===== src/rtl/i2s_slave_rx.sv =====
// i2s_slave_rx: oversampling I2S slave receiver on the sysclk domain.
// The external bclk, lrclk and din are synchronized and the bclk rising edges are detected.
// Left/right words are deserialized MSB-first and delivered as a pair over valid/ready.
// Optional macro I2S_RX_LJ_MODE_EN adds an lj_mode input for the left-justified format.
// lj_mode is sampled in IDLE.
module i2s_slave_rx #(
  parameter int DATA_WIDTH  = 16,
  parameter int SYNC_STAGES = 2
) (
  input  logic                  sysclk,
  input  logic                  reset,
  input  logic                  enable,
  input  logic                  bclk_in,
  input  logic                  lrclk_in,
  input  logic                  din,
`ifdef I2S_RX_LJ_MODE_EN
  input  logic                  lj_mode,
`endif
  output logic [DATA_WIDTH-1:0] sample_l,
  output logic [DATA_WIDTH-1:0] sample_r,
  output logic                  sample_valid,
  input  logic                  sample_ready,
  output logic                  overrun,
  output logic                  frame_err
);

  localparam int CNT_W = $clog2(DATA_WIDTH + 1);
  localparam logic [CNT_W-1:0] FULL = CNT_W'(DATA_WIDTH);

  typedef enum logic [1:0] {IDLE, WAIT_SYNC, RX_LEFT, RX_RIGHT} state_e;

  logic [SYNC_STAGES-1:0] bclk_sync_q, lr_sync_q, din_sync_q;
  logic                   bclk_prev_q, lr_prev_q;
  logic                   bclk_s, lr_s, din_s, tick, word_end;

  state_e                 state_q, state_d;
  logic [DATA_WIDTH-1:0]  shift_q, shift_d;
  logic [CNT_W-1:0]       cnt_q, cnt_d;
  logic [DATA_WIDTH-1:0]  hold_l_q, hold_l_d;
  logic [DATA_WIDTH-1:0]  sample_l_q, sample_l_d, sample_r_q, sample_r_d;
  logic                   valid_q, valid_d, ovr_q, ovr_d, ferr_q, ferr_d;
  logic                   lj_q;

  logic [DATA_WIDTH-1:0]  bit_shift, closed_raw, closed_word, start_shift;
  logic [CNT_W-1:0]       bit_cnt, closed_cnt, start_cnt;

  assign bclk_s   = bclk_sync_q[SYNC_STAGES-1];
  assign lr_s     = lr_sync_q[SYNC_STAGES-1];
  assign din_s    = din_sync_q[SYNC_STAGES-1];
  assign tick     = bclk_s & ~bclk_prev_q;
  assign word_end = tick & (lr_s != lr_prev_q);

  // Synchronizer chains, bclk edge history and lrclk value at the previous tick
  always_ff @(posedge sysclk or negedge reset) begin
    if (!reset) begin
      bclk_sync_q <= '0;
      lr_sync_q   <= '0;
      din_sync_q  <= '0;
      bclk_prev_q <= 1'b0;
      lr_prev_q   <= 1'b0;
    end else begin
      bclk_sync_q <= {bclk_sync_q[SYNC_STAGES-2:0], bclk_in};
      lr_sync_q   <= {lr_sync_q[SYNC_STAGES-2:0], lrclk_in};
      din_sync_q  <= {din_sync_q[SYNC_STAGES-2:0], din};
      bclk_prev_q <= bclk_s;
      if (tick) lr_prev_q <= lr_s;
    end
  end

`ifdef I2S_RX_LJ_MODE_EN
  // Format select is captured only while idle, so it cannot change mid-stream
  always_ff @(posedge sysclk or negedge reset) begin
    if (!reset)              lj_q <= 1'b0;
    else if (state_q == IDLE) lj_q <= lj_mode;
  end
`else
  assign lj_q = 1'b0;
`endif

  // Word datapath: bit insertion, the word closed at a word end, and the new-word seed
  always_comb begin
    bit_shift = shift_q;
    bit_cnt   = cnt_q;
    if (cnt_q < FULL) begin
      bit_shift = {shift_q[DATA_WIDTH-2:0], din_s};
      bit_cnt   = cnt_q + 1'b1;
    end
    if (lj_q) begin
      // Left-justified: the tick bit already belongs to the new word
      closed_raw  = shift_q;
      closed_cnt  = cnt_q;
      start_shift = {{(DATA_WIDTH-1){1'b0}}, din_s};
      start_cnt   = CNT_W'(1);
    end else begin
      // I2S: the tick bit is the last bit of the closing word
      closed_raw  = bit_shift;
      closed_cnt  = bit_cnt;
      start_shift = '0;
      start_cnt   = '0;
    end
    // Short words are MSB-aligned with zero LSBs
    closed_word = closed_raw << (FULL - closed_cnt);
  end

  // Next-state and output logic for the framing FSM and handshake
  always_comb begin
    state_d    = state_q;
    shift_d    = shift_q;
    cnt_d      = cnt_q;
    hold_l_d   = hold_l_q;
    sample_l_d = sample_l_q;
    sample_r_d = sample_r_q;
    valid_d    = valid_q;
    ovr_d      = 1'b0;
    ferr_d     = 1'b0;
    if (!enable) begin
      state_d  = IDLE;
      shift_d  = '0;
      cnt_d    = '0;
      hold_l_d = '0;
      valid_d  = 1'b0;
    end else begin
      if (valid_q && sample_ready) valid_d = 1'b0;
      case (state_q)
        IDLE: begin
          state_d = WAIT_SYNC;
          shift_d = '0;
          cnt_d   = '0;
        end
        WAIT_SYNC: begin
          shift_d = '0;
          cnt_d   = '0;
          if (word_end && lr_prev_q && !lr_s) begin
            state_d = RX_LEFT;
            shift_d = start_shift;
            cnt_d   = start_cnt;
          end
        end
        RX_LEFT, RX_RIGHT: begin
          if (word_end) begin
            shift_d = start_shift;
            cnt_d   = start_cnt;
            ferr_d  = (closed_cnt < FULL);
            if (state_q == RX_LEFT) begin
              hold_l_d = closed_word;
              state_d  = RX_RIGHT;
            end else begin
              state_d = RX_LEFT;
              if (valid_q && !sample_ready) begin
                ovr_d = 1'b1;
              end else begin
                sample_l_d = hold_l_q;
                sample_r_d = closed_word;
                valid_d    = 1'b1;
              end
            end
          end else if (tick) begin
            shift_d = bit_shift;
            cnt_d   = bit_cnt;
          end
        end
        default: state_d = IDLE;
      endcase
    end
  end

  // State, datapath and output registers
  always_ff @(posedge sysclk or negedge reset) begin
    if (!reset) begin
      state_q    <= IDLE;
      shift_q    <= '0;
      cnt_q      <= '0;
      hold_l_q   <= '0;
      sample_l_q <= '0;
      sample_r_q <= '0;
      valid_q    <= 1'b0;
      ovr_q      <= 1'b0;
      ferr_q     <= 1'b0;
    end else begin
      state_q    <= state_d;
      shift_q    <= shift_d;
      cnt_q      <= cnt_d;
      hold_l_q   <= hold_l_d;
      sample_l_q <= sample_l_d;
      sample_r_q <= sample_r_d;
      valid_q    <= valid_d;
      ovr_q      <= ovr_d;
      ferr_q     <= ferr_d;
    end
  end

  assign sample_l     = sample_l_q;
  assign sample_r     = sample_r_q;
  assign sample_valid = valid_q;
  assign overrun      = ovr_q;
  assign frame_err    = ferr_q;

endmodule


===== config.mk =====
export PLATFORM = asap7
export DESIGN_NAME = i2s_slave_rx
export DESIGN_NICKNAME = d
export VERILOG_FILES = /design/src/rtl/i2s_slave_rx.sv
export SDC_FILE = /design/constraint.sdc
export NUM_CORES = 1
export LEC_CHECK = 0
export BUFFER_PORTS_ARGS = -buffer_cell BUFx3_ASAP7_75t_R
export CAP_MARGIN = 20
export CORE_MARGIN = 0.75
export CORE_UTILIZATION = 45
export CORNER = BC
export DETAILED_ROUTE_END_ITERATION = 7
export PLACE_DENSITY = 0.76
export REMOVE_ABC_BUFFERS = 1
export SYNTH_ARGS = -nofsm -noshare
export SYNTH_HDL_FRONTEND = slang
export SYNTH_SLANG_ARGS = --single-unit

===== constraint.sdc =====
# times in ps, capacitances in fF
create_clock -name sysclk -period 415 [get_ports sysclk]
set_input_delay 83 -clock sysclk [delete_from_list [all_inputs] [get_ports sysclk]]
set_output_delay 83 -clock sysclk [all_outputs]
set_load 5 [all_outputs]

* Word-level counts from Yosys, hierarchy flattened
Cells that the tools add are included.
Word-level totals: bits in registers 82, bits in latches 0, RAM bits 0, ROM bits 0, input port bits 7, output and inout port bits 35, word-level logic and storage cells 79, memories 0
Operators by class: add/subtract/negate cells 2, $mul 0, div/mod/pow operators 0, magnitude comparators 2, equal/unequal tests 10, shift operators 1, multiplexer cells 33, bitwise logic cells 5, reductions and logical operators 12
Operators with widths (number):
- 16-bit two-way mux | 8
- 16-bit one-hot mux with 2 select lines | 1
- 5-bit two-way mux | 4
- 16-bit by 5-bit left shift with 16-bit output | 1
- 1-bit two-way mux | 15
- 5-bit less-than comparator, second input constant | 2
- 5-bit one-hot mux with 2 select lines | 1
- 2-bit two-way mux | 3
- 2-bit by 1-bit != test with 1-bit output, second input constant | 3
- 3-bit != test, second input constant | 2
- 2-bit one-hot mux with 3 select lines | 1
- 5-bit by 1-bit adder with 5-bit output, second input constant | 1
- 5-bit AND reduction | 1
- 5-bit subtractor, first input constant | 1
- 2-bit equality test, second input constant | 2
- 1-bit logical AND | 4
- 4-bit != test, second input constant | 1
- 2-bit OR reduction | 2
- 1-bit NOT | 3
- 3-bit AND reduction | 1
- 1-bit AND | 2
- 2-bit by 1-bit equality test with 1-bit output, second input constant | 1
- 1-bit zero test | 2
- 2-bit zero test | 1
- 2 further kinds | 2

* Logic depth before layout (Yosys ltp)
Gate-level depths: netlist of the first run.
depth in word-level cells 8, gate-level depth with buffers 8, mapped depth without buffers 6

* Least setup slack after synthesis of the first run
Ideal clock, no wire load.
kind in2reg, start input enable, end register shift_q[8], library setup time 15.8 ps, arrival 235.2 ps, required time 399.2 ps, slack 164.1 ps, stages on the path 7, path buffers 3, cell sequence BUFx2 AND2x2 AND4x1 BUFx3 AOI21x1 BUFx2 OAI22x1
Between the ends: cells in the longest elaborated chain, start to end 1, elaborated cells on any way between the ends 2, classes of those cells 1 x eq/ne; 1 x mux
RTL lines:
- start: declaration | line 12 | input logic enable,
- 4-bit != test (no line) / 16-bit two-way mux (equally long branches)
- end signal: assignment | line 181 | shift_q <= shift_d;
- end: declaration | line 37 | logic [DATA_WIDTH-1:0] shift_q, shift_d;
Parallel ways exist; a longest one is shown, timed or not. A chain may end at the register's enable or synchronous reset.

* Worst setup path in the final report of the first run
start register cnt_q[0], end register hold_l_q[14]
Between the ends: cells in the longest elaborated chain, start to end 8, elaborated cells on any way between the ends 10, classes of those cells 2 x add/sub; 1 x order compare; 1 x shift; 6 x mux
RTL lines:
- start: declaration | line 38 | logic [CNT_W-1:0] cnt_q, cnt_d;
- start signal: assignment | line 182 | cnt_q <= cnt_d;
- 5-bit by 1-bit adder with 5-bit output / 5-bit less-than comparator (equally long branches) | line 86, 84
- 5-bit two-way mux | line 84 | if (cnt_q < FULL) begin
- 5-bit subtractor | line 102 | closed_word = closed_raw << (FULL - closed_cnt);
- 16-bit by 5-bit left shift with 16-bit output (*) | line 102
- 16-bit two-way mux (*) | line 144 | if (state_q == RX_LEFT) begin
- 16-bit two-way mux (*) | line 140 | if (word_end) begin
- 16-bit two-way mux (*) | line 124 | case (state_q)
- 16-bit two-way mux (*) | line 116 | if (!enable) begin
- end signal: assignment | line 183 | hold_l_q <= hold_l_d;
- end: declaration | line 39 | logic [DATA_WIDTH-1:0] hold_l_q, hold_l_d;
Mark *: on every way between the ends. The rest lies on a longest branch, timed or not. The select of a mux whose other input is x is not followed.

==> metrics.txt, run 1 <==
# TYPE chip_impl_metric gauge
chip_impl_metric{name="clock_latency",unit="ps"} 49
chip_impl_metric{name="synth_top_area_share",unit="%"} 44.5
chip_impl_metric{name="cap_violations",unit=""} 0
chip_impl_metric{name="grt_use_total",unit="%"} 8.28
chip_impl_metric{name="timing.final.crit_share",unit="%"} 68.1
chip_impl_metric{name="ff2ff_path_depth",unit=""} 7
chip_impl_metric{name="routedLengthm2",unit="um"} 473
chip_impl_metric{name="crit_required",unit="ps"} 451
chip_impl_info{name="timing.hold.worst.class",value="register to register"} 1
chip_impl_metric{name="cts-htree-levels",unit=""} 3
chip_impl_metric{name="post_route_cells_drive_above_1_share",unit="%"} 28.2
chip_impl_metric{name="finalSetupViolCount",unit=""} 0
chip_impl_metric{name="syn_area_per_cell",unit="um2"} 0.141
chip_impl_metric{name="total_leakage_power",unit="nW"} 41.1
chip_impl_metric{name="cts_setup_buffers",unit=""} 0
chip_impl_metric{name="internal_power",unit="uW"} 294
chip_impl_metric{name="hpwlAfterDp",unit="um"} 943
chip_impl_metric{name="cts_resized",unit=""} 0
chip_impl_metric{name="seq_power_share",unit="%"} 41.3
chip_impl_info{name="worst_setup_path_end_kind",value="register"} 1
chip_impl_metric{name="layoutNonFillerInstCount",unit=""} 689
chip_impl_metric{name="area.growth.synth_to_final",unit="%"} 12.6
chip_impl_metric{name="total_power",unit="uW"} 459
chip_impl_metric{name="final_nets",unit=""} 601
chip_impl_metric{name="routedWlPerCell",unit="um"} 1.85
chip_impl_metric{name="cts-root-to-sink-buffers",unit=""} 2
chip_impl_metric{name="synth-warning-count",unit=""} 1
chip_impl_metric{name="maxSlewHeadroom",unit="%"} 69.6
chip_impl_info{name="rsz0062_at_grt",value="false"} 1
chip_impl_metric{name="fin_ws",unit="ps"} 132
chip_impl_metric{name="port-buffer-count",unit=""} 41
chip_impl_metric{name="starting_density",unit="%"} 46.3
chip_impl_metric{name="route.m4.wl",unit="um"} 115
chip_impl_metric{name="overflow",unit=""} 0
chip_impl_metric{name="via_count",unit=""} 4865
chip_impl_metric{name="xor_xnor_share_of_the_synthesized_area",unit="%"} 0.459
chip_impl_metric{name="clock_tree_sinks",unit=""} 82
chip_impl_metric{name="power.share.switching",unit="%"} 35.9
chip_impl_metric{name="crit_path_max_fanout",unit=""} 42
chip_impl_metric{name="finalHoldWorstSlack",unit="ps"} 29.5
chip_impl_metric{name="first_pass_grt_wire_length",unit="um"} 2070
chip_impl_metric{name="worst-slew-pin-transition",unit="ps"} 97.2
chip_impl_info{name="netlist.top_cell.by_area",value="DFFASRHQNx1_ASAP7_75t_R"} 1
chip_impl_metric{name="placement.cell_area",unit="um2"} 77.0
chip_impl_metric{name="max_freq",unit="GHz"} 3.54
chip_impl_metric{name="m3WireLength",unit="um"} 645
chip_impl_metric{name="i_o_pin_count",unit=""} 42
chip_impl_metric{name="worst_setup_timing_slack_at_the_placement_stage",unit="ps"} 138
chip_impl_metric{name="p_clk_share",unit="%"} 40.8
chip_impl_metric{name="area_used_by_multi_input_combinational_logic",unit="um2"} 31.7
chip_impl_metric{name="firstDrtPassIters",unit=""} 4
chip_impl_metric{name="die_w",unit="um"} 14.0
chip_impl_metric{name="power_density",unit="nW/um2"} 5840
chip_impl_metric{name="floorplan.die_area",unit="um2"} 195
chip_impl_metric{name="post-place-cells",unit=""} 673
chip_impl_metric{name="die_outline_height",unit="um"} 14.0
chip_impl_info{name="critical_setup_path_class",value="register to register"} 1
chip_impl_metric{name="std_cell_rows",unit=""} 45
chip_impl_info{name="postSynth.topFlopCell",value="DFFASRHQNx1_ASAP7_75t_R"} 1
chip_impl_metric{name="synth.yosys.seq_area_share",unit="%"} 44.5
chip_impl_metric{name="net-switching-power",unit="uW"} 165
chip_impl_info{name="critical_path.startpoint_type",value="register"} 1
chip_impl_metric{name="post_synth_fa_ha_maj_area_fraction",unit="%"} 0
chip_impl_metric{name="final_core_utilization",unit="%"} 52.1
chip_impl_metric{name="seq_area",unit="um2"} 31.1
chip_impl_info{name="cts_root_buf",value="BUFx4_ASAP7_75t_R"} 1
chip_impl_metric{name="synth_compound_area_share",unit="%"} 26.6
chip_impl_metric{name="diodes_inserted",unit=""} 0
chip_impl_metric{name="grt_start_max_net_pins",unit=""} 48
chip_impl_info{name="synth_comb_area_leader",value="compound AO/OA/AOI/OAI gates"} 1
chip_impl_metric{name="stdcell_area",unit="um2"} 78.7
chip_impl_metric{name="ys_seq_elements",unit=""} 82
chip_impl_metric{name="number_of_global_route_vias_before_repair",unit=""} 4264
chip_impl_info{name="synthTopCellsByArea",value="DFFASRHQNx1_ASAP7_75t_R 45%, NAND2x1_ASAP7_75t_R 5.3%, OA21x2_ASAP7_75t_R 5.1%"} 1
chip_impl_metric{name="final.fill_count",unit=""} 763
chip_impl_info{name="result_of_the_run",value="completed"} 1
chip_impl_metric{name="drt.antenna.violating_nets",unit=""} 0
chip_impl_metric{name="mapped_cells",unit=""} 497
chip_impl_metric{name="timing_hold_violations_final",unit=""} 0
chip_impl_metric{name="worst_hold_path.num_cells",unit=""} 1
chip_impl_metric{name="globalplace.congestion",unit=""} 0.577
chip_impl_info{name="dr.max_layer_used",value="M5"} 1
chip_impl_metric{name="asyncSetResetFlopFracSynth",unit="%"} 100
chip_impl_metric{name="clock_pin_transition_on_the_worst_setup_and_hold_timing_paths",unit="ps"} 19
chip_impl_metric{name="cts_hold_buffers",unit=""} 0
chip_impl_metric{name="worst_ep_arrival_time",unit="ps"} 318
chip_impl_metric{name="final-max-slew-violation-count",unit=""} 0
chip_impl_metric{name="power.share.combinational",unit="%"} 18.0
chip_impl_metric{name="drt_wl_total",unit="um"} 1280
chip_impl_metric{name="synthesis.area",unit="um2"} 69.9
chip_impl_metric{name="final_period_minus_worst_setup_slack",unit="ps"} 283
chip_impl_metric{name="synth-simple-area-share",unit="%"} 18.3
chip_impl_metric{name="core_region_area",unit="um2"} 151
chip_impl_metric{name="worst_vdd_ir",unit="mV"} 1.61
chip_impl_metric{name="viasPerCell",unit=""} 7.06
chip_impl_metric{name="yosys.cell_types.count",unit=""} 40
chip_impl_metric{name="total_cts_buffers",unit=""} 9
chip_impl_info{name="cts_tree",value="built"} 1
chip_impl_metric{name="clock-skew-final",unit="ps"} 2.97
chip_impl_metric{name="drt_iter0_drc",unit=""} 124
chip_impl_metric{name="tns",unit="ps"} 0
chip_impl_metric{name="drc",unit=""} 0
## synth_stat cells (3+ instances only)
cell / n
BUFx3_ASAP7_75t_R: 6
AO32x1_ASAP7_75t_R: 12
OA21x2_ASAP7_75t_R: 35
AO21x1_ASAP7_75t_R: 23
OR4x1_ASAP7_75t_R: 18
AOI21x1_ASAP7_75t_R: 3
OAI22x1_ASAP7_75t_R: 20
BUFx2_ASAP7_75t_R: 33
INVx1_ASAP7_75t_R: 77
NAND2x1_ASAP7_75t_R: 42
AND4x1_ASAP7_75t_R: 5
AOI211x1_ASAP7_75t_R: 3
OA211x2_ASAP7_75t_R: 28
OR2x2_ASAP7_75t_R: 14
DFFASRHQNx1_ASAP7_75t_R: 82
AND3x1_ASAP7_75t_R: 17
AND2x2_ASAP7_75t_R: 10
NOR2x1_ASAP7_75t_R: 18
OR3x1_ASAP7_75t_R: 9
AO22x1_ASAP7_75t_R: 8
AO221x1_ASAP7_75t_R: 4
OA22x2_ASAP7_75t_R: 6
OAI21x1_ASAP7_75t_R: 3
## sequential cells by signal, indices dropped and copies added, names as in the netlist, 2 cells and up
signal and cells:
bclk_sync_q 2, cnt_q 5, din_sync_q 2, hold_l_q 16, lr_sync_q 2, sample_l 16, sample_r 16, shift_q 16
state_q 2
## path summary, 6_finish.rpt
path | from | end | slack (ps)
worst max-delay path | cnt_q[0] | hold_l_q[14] | 132
worst min-delay path | din_sync_q[0] | din_sync_q[1] | 30
worst max register to register | cnt_q[0] | hold_l_q[14] | 132
worst min register to register | din_sync_q[0] | din_sync_q[1] | 30
max in group asynchronous | reset | hold_l_q[1] | 305
min in group asynchronous | reset | lr_sync_q[0] | 40
## critical path, stage by stage, from the launching register on
cell	delay, ps
DFFASRHQNx1_ASAP7_75t_R	41
BUFx3_ASAP7_75t_R	42
INVx2_ASAP7_75t_R	31
OR5x1_ASAP7_75t_R	49
NAND2x1_ASAP7_75t_R	34
AND3x1_ASAP7_75t_R	27
AO211x2_ASAP7_75t_R	22
AO22x1_ASAP7_75t_R	17
## cells in the final DEF (no fill, tap or decap), types with 2 or more instances in the layout
cell / instances
AND2x2_ASAP7_75t_R: 10
AND3x1_ASAP7_75t_R: 17
AND4x1_ASAP7_75t_R: 5
AO211x2_ASAP7_75t_R: 2
AO21x1_ASAP7_75t_R: 23
AO221x1_ASAP7_75t_R: 4
AO22x1_ASAP7_75t_R: 8
AO31x2_ASAP7_75t_R: 2
AO32x1_ASAP7_75t_R: 12
AOI211x1_ASAP7_75t_R: 3
AOI21x1_ASAP7_75t_R: 3
BUFx12_ASAP7_75t_R: 2
BUFx3_ASAP7_75t_R: 43
BUFx4_ASAP7_75t_R: 9
DFFASRHQNx1_ASAP7_75t_R: 82
INVx1_ASAP7_75t_R: 77
INVx2_ASAP7_75t_R: 2
INVx4_ASAP7_75t_R: 4
NAND2x1_ASAP7_75t_R: 42
NOR2x1_ASAP7_75t_R: 18
OA211x2_ASAP7_75t_R: 28
OA21x2_ASAP7_75t_R: 35
OA22x2_ASAP7_75t_R: 6
OAI21x1_ASAP7_75t_R: 3
OAI22x1_ASAP7_75t_R: 20
OR2x2_ASAP7_75t_R: 14
OR3x1_ASAP7_75t_R: 9
OR4x1_ASAP7_75t_R: 18
TIEHIx1_ASAP7_75t_R: 82
## area by class of cell
class | instances | area share, %
Inverter | 80 | 4.54
Multi-Input combinational cell | 293 | 40.3
Clock inverter | 5 | 0.556
Timing Repair Buffer | 46 | 5.67
Clock buffer | 11 | 1.56
Tap cell | 90 | 3.34
Tie cell | 82 | 4.56
Sequential cell | 82 | 39.5
## power groups by stage
stage,sequential (mW),clock [mW],combinational [mW]
floorplan,0.201,0,0.0521
global placement,0.195,0,0.0796
detailed placement,0.195,0,0.0821
CTS,0.190,0.190,0.0824
global route,0.190,0.201,0.0863
finish,0.189,0.187,0.0825
## logic make-up after synthesis
kind of cell | Yosys count
compound gates | 153
xor+xnor | 2
buf+inv | 121
flops | 82
other cells | 1
simple gates | 138
## routing by layer
metal | GRT usage (%) | up-vias
M1 | - | 1825
M2 | 19.4 | 2727
M3 | 15.5 | 269
M4 | 2.50 | 44
M5 | 3.30 | 0
M6 | 0 | 0
M7 | 0 | -
Note: power is estimated with default switching activity, not from simulation.
==> run 2: changes to the inputs <==
--- a/config.mk
+++ b/config.mk
@@ -11,7 +11,7 @@
 export CORE_UTILIZATION = 45
 export CORNER = BC
 export DETAILED_ROUTE_END_ITERATION = 7
-export PLACE_DENSITY = 0.76
+export PLACE_DENSITY = 0.78
 export REMOVE_ABC_BUFFERS = 1
 export SYNTH_ARGS = -nofsm -noshare
 export SYNTH_HDL_FRONTEND = slang
==> constraint.sdc (replaced) <==
# times in ps, capacitances in fF
create_clock -name sysclk -period 258 [get_ports sysclk]
set_input_delay 51.6 -clock sysclk [delete_from_list [all_inputs] [get_ports sysclk]]
set_output_delay 51.6 -clock sysclk [all_outputs]
set_load 5 [all_outputs]
==> metrics.txt, run 2 (synthesized netlist as in run 1, its figures left out) <==
# TYPE chip_impl_metric gauge
chip_impl_info{name="critical_path.startpoint_type",value="register"} 1
chip_impl_metric{name="core_region_area",unit="um2"} 151
chip_impl_metric{name="grt_use_total",unit="%"} 8.26
chip_impl_metric{name="floorplan.die_area",unit="um2"} 195
chip_impl_metric{name="total_cts_buffers",unit=""} 9
chip_impl_metric{name="number_of_global_route_vias_before_repair",unit=""} 4371
chip_impl_metric{name="finalHoldWorstSlack",unit="ps"} 9.71
chip_impl_metric{name="area.growth.synth_to_final",unit="%"} 14.8
chip_impl_metric{name="crit_path_max_fanout",unit=""} 20
chip_impl_metric{name="clock-skew-final",unit="ps"} 3.46
chip_impl_metric{name="layoutNonFillerInstCount",unit=""} 706
chip_impl_metric{name="hpwlAfterDp",unit="um"} 968
chip_impl_metric{name="diodes_inserted",unit=""} 0
chip_impl_metric{name="total_leakage_power",unit="nW"} 42.9
chip_impl_metric{name="first_pass_grt_wire_length",unit="um"} 2100
chip_impl_metric{name="cap_violations",unit=""} 0
chip_impl_metric{name="i_o_pin_count",unit=""} 42
chip_impl_metric{name="final.fill_count",unit=""} 743
chip_impl_info{name="critical_setup_path_class",value="register to register"} 1
chip_impl_metric{name="seq_power_share",unit="%"} 39.8
chip_impl_info{name="worst_setup_path_end_kind",value="register"} 1
chip_impl_metric{name="clock_tree_sinks",unit=""} 82
chip_impl_metric{name="p_clk_share",unit="%"} 42.6
chip_impl_metric{name="worst_ep_arrival_time",unit="ps"} 285
chip_impl_metric{name="post-place-cells",unit=""} 687
chip_impl_info{name="rsz0062_at_grt",value="false"} 1
chip_impl_metric{name="route.m4.wl",unit="um"} 113
chip_impl_metric{name="grt_start_max_net_pins",unit=""} 42
chip_impl_metric{name="clock_latency",unit="ps"} 49
chip_impl_metric{name="worst_setup_timing_slack_at_the_placement_stage",unit="ps"} 23.8
chip_impl_metric{name="starting_density",unit="%"} 46.3
chip_impl_info{name="reg2reg_to",value="hold_l_q[15]"} 1
chip_impl_metric{name="finalSetupViolCount",unit=""} 0
chip_impl_metric{name="routedWlPerCell",unit="um"} 1.81
chip_impl_metric{name="cts-root-to-sink-buffers",unit=""} 2
chip_impl_metric{name="die_w",unit="um"} 14.0
chip_impl_metric{name="m3WireLength",unit="um"} 662
chip_impl_metric{name="timing.final.crit_share",unit="%"} 93.2
chip_impl_metric{name="viasPerCell",unit=""} 6.87
chip_impl_metric{name="post_route_cells_drive_above_1_share",unit="%"} 30.2
chip_impl_metric{name="firstDrtPassIters",unit=""} 4
chip_impl_metric{name="timing_hold_violations_final",unit=""} 0
chip_impl_metric{name="routedLengthm2",unit="um"} 475
chip_impl_metric{name="fin_ws",unit="ps"} 17.7
chip_impl_metric{name="net-switching-power",unit="uW"} 256
chip_impl_metric{name="ff2ff_path_depth",unit=""} 7
chip_impl_metric{name="drc",unit=""} 0
chip_impl_metric{name="stdcell_area",unit="um2"} 80.2
chip_impl_metric{name="r2r_slack",unit="ps"} 18
chip_impl_metric{name="max_freq",unit="GHz"} 4.16
chip_impl_metric{name="globalplace.congestion",unit=""} 0.590
chip_impl_metric{name="port-buffer-count",unit=""} 41
chip_impl_metric{name="final_nets",unit=""} 618
chip_impl_metric{name="cts_resized",unit=""} 0
chip_impl_metric{name="cts_hold_buffers",unit=""} 3
chip_impl_metric{name="power.share.combinational",unit="%"} 17.6
chip_impl_metric{name="tns",unit="ps"} 0
chip_impl_info{name="r2r-start",value="cnt_q[4]"} 1
chip_impl_metric{name="maxSlewHeadroom",unit="%"} 72.3
chip_impl_metric{name="drt_wl_total",unit="um"} 1280
chip_impl_metric{name="power_density",unit="nW/um2"} 9580
chip_impl_metric{name="worst-slew-pin-transition",unit="ps"} 88.7
chip_impl_metric{name="total_power",unit="uW"} 769
chip_impl_metric{name="power.share.switching",unit="%"} 33.3
chip_impl_info{name="final_cell_mix",value="82 x DFFASRHQNx1_ASAP7_75t_R, 82 x TIEHIx1_ASAP7_75t_R, 77 x INVx1_ASAP7_75t_R"} 1
chip_impl_metric{name="clock_pin_transition_on_the_worst_setup_and_hold_timing_paths",unit="ps"} 18
chip_impl_metric{name="via_count",unit=""} 4849
chip_impl_metric{name="worst_vdd_ir",unit="mV"} 3.14
chip_impl_metric{name="crit_required",unit="ps"} 303
chip_impl_metric{name="internal_power",unit="uW"} 513
chip_impl_metric{name="final-max-slew-violation-count",unit=""} 0
chip_impl_info{name="result_of_the_run",value="completed"} 1
chip_impl_metric{name="die_outline_height",unit="um"} 14.0
chip_impl_metric{name="drt_iter0_drc",unit=""} 142
chip_impl_metric{name="final_period_minus_worst_setup_slack",unit="ps"} 240
chip_impl_metric{name="final_core_utilization",unit="%"} 53.1
chip_impl_metric{name="placement.cell_area",unit="um2"} 78.1
chip_impl_metric{name="overflow",unit=""} 0
chip_impl_metric{name="std_cell_rows",unit=""} 45
chip_impl_info{name="cts_tree",value="built"} 1
chip_impl_info{name="cts_root_buf",value="BUFx4_ASAP7_75t_R"} 1
chip_impl_metric{name="drt.antenna.violating_nets",unit=""} 0
chip_impl_metric{name="cts_setup_buffers",unit=""} 0
chip_impl_metric{name="cts-htree-levels",unit=""} 3
chip_impl_info{name="timing.hold.worst.class",value="input port to asynchronous set/reset pin"} 1
-- run 2: changes by cell type in the layout (fill, tap and decap cells not counted), sizes merged --
cell	delta
BUF	+19
INV	-2
-- run 2: worst max-delay path, cell delays in order, from the launching register on --
cell,delay [ps]
DFFASRHQNx1_ASAP7_75t_R,52
BUFx6f_ASAP7_75t_R,25
INVx4_ASAP7_75t_R,13
AND4x1_ASAP7_75t_R,33
OR4x1_ASAP7_75t_R,36
OA211x2_ASAP7_75t_R,28
OR4x1_ASAP7_75t_R,28
AO22x2_ASAP7_75t_R,20
-- run 2: worst max path at each step --
stage | start | endpoint | slack (ps)
after detailed placement | cnt_q[4] | hold_l_q[15] | 24
after global routing | cnt_q[4] | hold_l_q[15] | 12
after global placement | cnt_q[4] | hold_l_q[15] | 26
after CTS | cnt_q[4] | hold_l_q[15] | 20
after floorplan | cnt_q[0] | hold_l_q[14] | -63
final | cnt_q[4] | hold_l_q[15] | 18
-- run 2: per-layer routing --
| metal | global-route usage, % | up-vias | share of wire (%) |
|---|---|---|---|
| M2 | 19.0 | 2665 | 37 |
| M6 | 0 | 0 | 0 |
| M7 | 0 | - | 0 |
| M5 | 2.34 | 0 | 2.3 |
| M1 | - | 1859 | - |
| M3 | 16.7 | 280 | 52 |
| M4 | 2.34 | 45 | 8.8 |
-- run 2: final cells by class --
cell class | instances | area, um2 | area share, %
Sequential cell | 82 | 31.1 | 38.8
Clock buffer | 13 | 1.63 | 2.04
Clock inverter | 3 | 0.233 | 0.291
Tap cell | 90 | 2.62 | 3.27
Multi-Input combinational cell | 293 | 31.7 | 39.5
Inverter | 80 | 3.57 | 4.45
Tie cell | 82 | 3.59 | 4.47
Timing Repair Buffer | 63 | 5.76 | 7.18
-- run 2: power by group through the flow --
stage | logic (mW) | clock network [mW] | registers, mW
after detailed placement | 0.133 | 0 | 0.315
after floorplan | 0.0838 | 0 | 0.323
after global placement | 0.132 | 0 | 0.314
final | 0.135 | 0.328 | 0.306
after CTS | 0.135 | 0.333 | 0.306
after global routing | 0.142 | 0.345 | 0.306
==> run 3: changes to the inputs <==
--- a/config.mk
+++ b/config.mk
@@ -5,13 +5,13 @@
 export SDC_FILE = /design/constraint.sdc
 export NUM_CORES = 1
 export LEC_CHECK = 0
-export BUFFER_PORTS_ARGS = -buffer_cell BUFx3_ASAP7_75t_R
 export CAP_MARGIN = 20
 export CORE_MARGIN = 0.75
 export CORE_UTILIZATION = 45
 export CORNER = BC
 export DETAILED_ROUTE_END_ITERATION = 7
-export PLACE_DENSITY = 0.78
+export DONT_BUFFER_PORTS = 1
+export PLACE_DENSITY = 0.73
 export REMOVE_ABC_BUFFERS = 1
 export SYNTH_ARGS = -nofsm -noshare
 export SYNTH_HDL_FRONTEND = slang
==> metrics.txt, run 3 (synthesized netlist as in run 1, its figures left out) <==
# TYPE chip_impl_metric gauge
chip_impl_info{name="critical_setup_path_class",value="register to register"} 1
chip_impl_metric{name="firstDrtPassIters",unit=""} 4
chip_impl_metric{name="cts-htree-levels",unit=""} 3
chip_impl_metric{name="crit_path_max_fanout",unit=""} 14
chip_impl_metric{name="internal_power",unit="uW"} 468
chip_impl_metric{name="viasPerCell",unit=""} 7.19
chip_impl_metric{name="diodes_inserted",unit=""} 0
chip_impl_metric{name="via_count",unit=""} 4764
chip_impl_info{name="timing.hold.worst.class",value="input port to asynchronous set/reset pin"} 1
chip_impl_metric{name="clock_pin_transition_on_the_worst_setup_and_hold_timing_paths",unit="ps"} 21
chip_impl_metric{name="timing.final.crit_share",unit="%"} 93.6
chip_impl_metric{name="drt_iter0_drc",unit=""} 119
chip_impl_metric{name="routedWlPerCell",unit="um"} 1.88
chip_impl_metric{name="seq_power_share",unit="%"} 42.0
chip_impl_info{name="cts_root_buf",value="BUFx4_ASAP7_75t_R"} 1
chip_impl_info{name="rsz0062_at_grt",value="false"} 1
chip_impl_metric{name="hpwlAfterDp",unit="um"} 917
chip_impl_metric{name="final.fill_count",unit=""} 753
chip_impl_metric{name="tns",unit="ps"} 0
chip_impl_metric{name="net-switching-power",unit="uW"} 260
chip_impl_metric{name="final_period_minus_worst_setup_slack",unit="ps"} 242
chip_impl_metric{name="worst-slew-pin-transition",unit="ps"} 222
chip_impl_metric{name="drt.antenna.violating_nets",unit=""} 0
chip_impl_metric{name="post_route_cells_drive_above_1_share",unit="%"} 25.0
chip_impl_info{name="cts_tree",value="built"} 1
chip_impl_metric{name="starting_density",unit="%"} 46.3
chip_impl_metric{name="drc",unit=""} 0
chip_impl_metric{name="number_of_global_route_vias_before_repair",unit=""} 4189
chip_impl_metric{name="die_outline_height",unit="um"} 14.0
chip_impl_metric{name="i_o_pin_count",unit=""} 42
chip_impl_metric{name="power.share.switching",unit="%"} 35.7
chip_impl_metric{name="grt_start_max_net_pins",unit=""} 83
chip_impl_metric{name="clock-skew-final",unit="ps"} 4.16
chip_impl_info{name="final_cell_mix",value="82 x DFFASRHQNx1_ASAP7_75t_R, 82 x TIEHIx1_ASAP7_75t_R, 77 x INVx1_ASAP7_75t_R"} 1
chip_impl_metric{name="total_power",unit="uW"} 728
chip_impl_metric{name="p_clk_share",unit="%"} 42.2
chip_impl_metric{name="power_density",unit="nW/um2"} 9550
chip_impl_metric{name="clock_latency",unit="ps"} 49
chip_impl_info{name="worst_setup_path_end_kind",value="register"} 1
chip_impl_metric{name="grt_use_total",unit="%"} 8.11
chip_impl_metric{name="drt_wl_total",unit="um"} 1250
chip_impl_metric{name="worst_ep_arrival_time",unit="ps"} 278
chip_impl_metric{name="crit_required",unit="ps"} 294
chip_impl_metric{name="globalplace.congestion",unit=""} 0.605
chip_impl_metric{name="floorplan.die_area",unit="um2"} 195
chip_impl_metric{name="cts-root-to-sink-buffers",unit=""} 2
chip_impl_info{name="critical_path.startpoint_type",value="register"} 1
chip_impl_metric{name="port-buffer-count",unit=""} 0
chip_impl_metric{name="area.growth.synth_to_final",unit="%"} 9.08
chip_impl_metric{name="power.share.combinational",unit="%"} 15.8
chip_impl_metric{name="overflow",unit=""} 0
chip_impl_metric{name="finalHoldWorstSlack",unit="ps"} 0.488
chip_impl_metric{name="clock_tree_sinks",unit=""} 82
chip_impl_metric{name="final_nets",unit=""} 575
chip_impl_info{name="result_of_the_run",value="completed"} 1
chip_impl_metric{name="final-max-slew-violation-count",unit=""} 0
chip_impl_metric{name="total_cts_buffers",unit=""} 9
chip_impl_metric{name="maxSlewHeadroom",unit="%"} 30.6
chip_impl_metric{name="die_w",unit="um"} 14.0
chip_impl_metric{name="timing_hold_violations_final",unit=""} 0
chip_impl_metric{name="worst_vdd_ir",unit="mV"} 2.89
chip_impl_metric{name="max_freq",unit="GHz"} 4.14
chip_impl_metric{name="total_leakage_power",unit="nW"} 38.3
chip_impl_metric{name="std_cell_rows",unit=""} 45
chip_impl_metric{name="core_region_area",unit="um2"} 151
chip_impl_metric{name="cap_violations",unit=""} 0
chip_impl_metric{name="first_pass_grt_wire_length",unit="um"} 2060
chip_impl_metric{name="finalSetupViolCount",unit=""} 0
[run 3: final timing paths]
| check | startpoint | slack [ps] | cells after the start | end |
|---|---|---|---|---|
| setup reg to reg | lr_sync_q[1] | 16 | 6 | sample_r[13] |
| hold reg to reg | bclk_sync_q[0] | 31 | 1 | bclk_sync_q[1] |
| hold / removal | reset | 0.5 | 1 | lr_sync_q[0] |
| setup / recovery | lr_sync_q[1] | 16 | 6 | sample_r[13] |
| min in group sysclk | enable | 10 | 2 | state_q[0] |
| max in group asynchronous | reset | 184 | 1 | cnt_q[3] |
[run 3: metrics by stage]
step	cells	worst slack (ps)	utilization, %	instance area [um2]
after CTS	662	16.6	50.4	76.1
after floorplan	537	-63.2	-	69.9
after global placement	638	25.0	48.8	73.7
after detailed placement	638	20.3	48.8	73.7
after global routing	663	8.17	50.5	76.2
final	663	16.5	50.5	76.2
[run 3: repair_timing]
item | in CTS | in global routing
hold endpoints to repair | 87 | 1
setup buffers | 0 | 0
setup endpoints to repair | 0 | 0
hold buffers | 8 | 1
[run 3: worst max-delay path, cell delays in order (launching register included)]
cell and delay [ps]:
DFFASRHQNx1_ASAP7_75t_R 53, XOR2x2_ASAP7_75t_R 32, AND3x1_ASAP7_75t_R 36, AND5x2_ASAP7_75t_R 50, BUFx3_ASAP7_75t_R 30, NOR2x1_ASAP7_75t_R 12
AOI21x1_ASAP7_75t_R 11
[run 3: power by group through the flow]
stage | sequential, mW | combinational (mW) | clock, mW
after floorplan | 0.323 | 0.0838 | 0
after global placement | 0.314 | 0.101 | 0
after detailed placement | 0.314 | 0.102 | 0
after CTS | 0.306 | 0.115 | 0.312
after global routing | 0.306 | 0.121 | 0.326
final | 0.305 | 0.115 | 0.307
[run 3: final cells by class]
class                           count  area (um2)  share of cell area (%)
Clock inverter                      4       0.394                   0.517
Sequential cell                    82        31.1                    40.8
Clock buffer                       12        1.34                    1.76
Tie cell                           82        3.59                    4.71
Timing Repair Buffer               20        1.90                    2.49
Tap cell                           90        2.62                    3.44
Inverter                           80        3.57                    4.69
Multi-Input combinational cell    293        31.7                    41.6
[run 3: metal layers]
layer	wire length, um	track usage (%)	part of all wire (%)
M7	0	0	0
M6	0	0	0
M5	29	1.93	2.3
M4	123	2.46	9.9
M3	626	15.9	50
M2	465	19.4	37
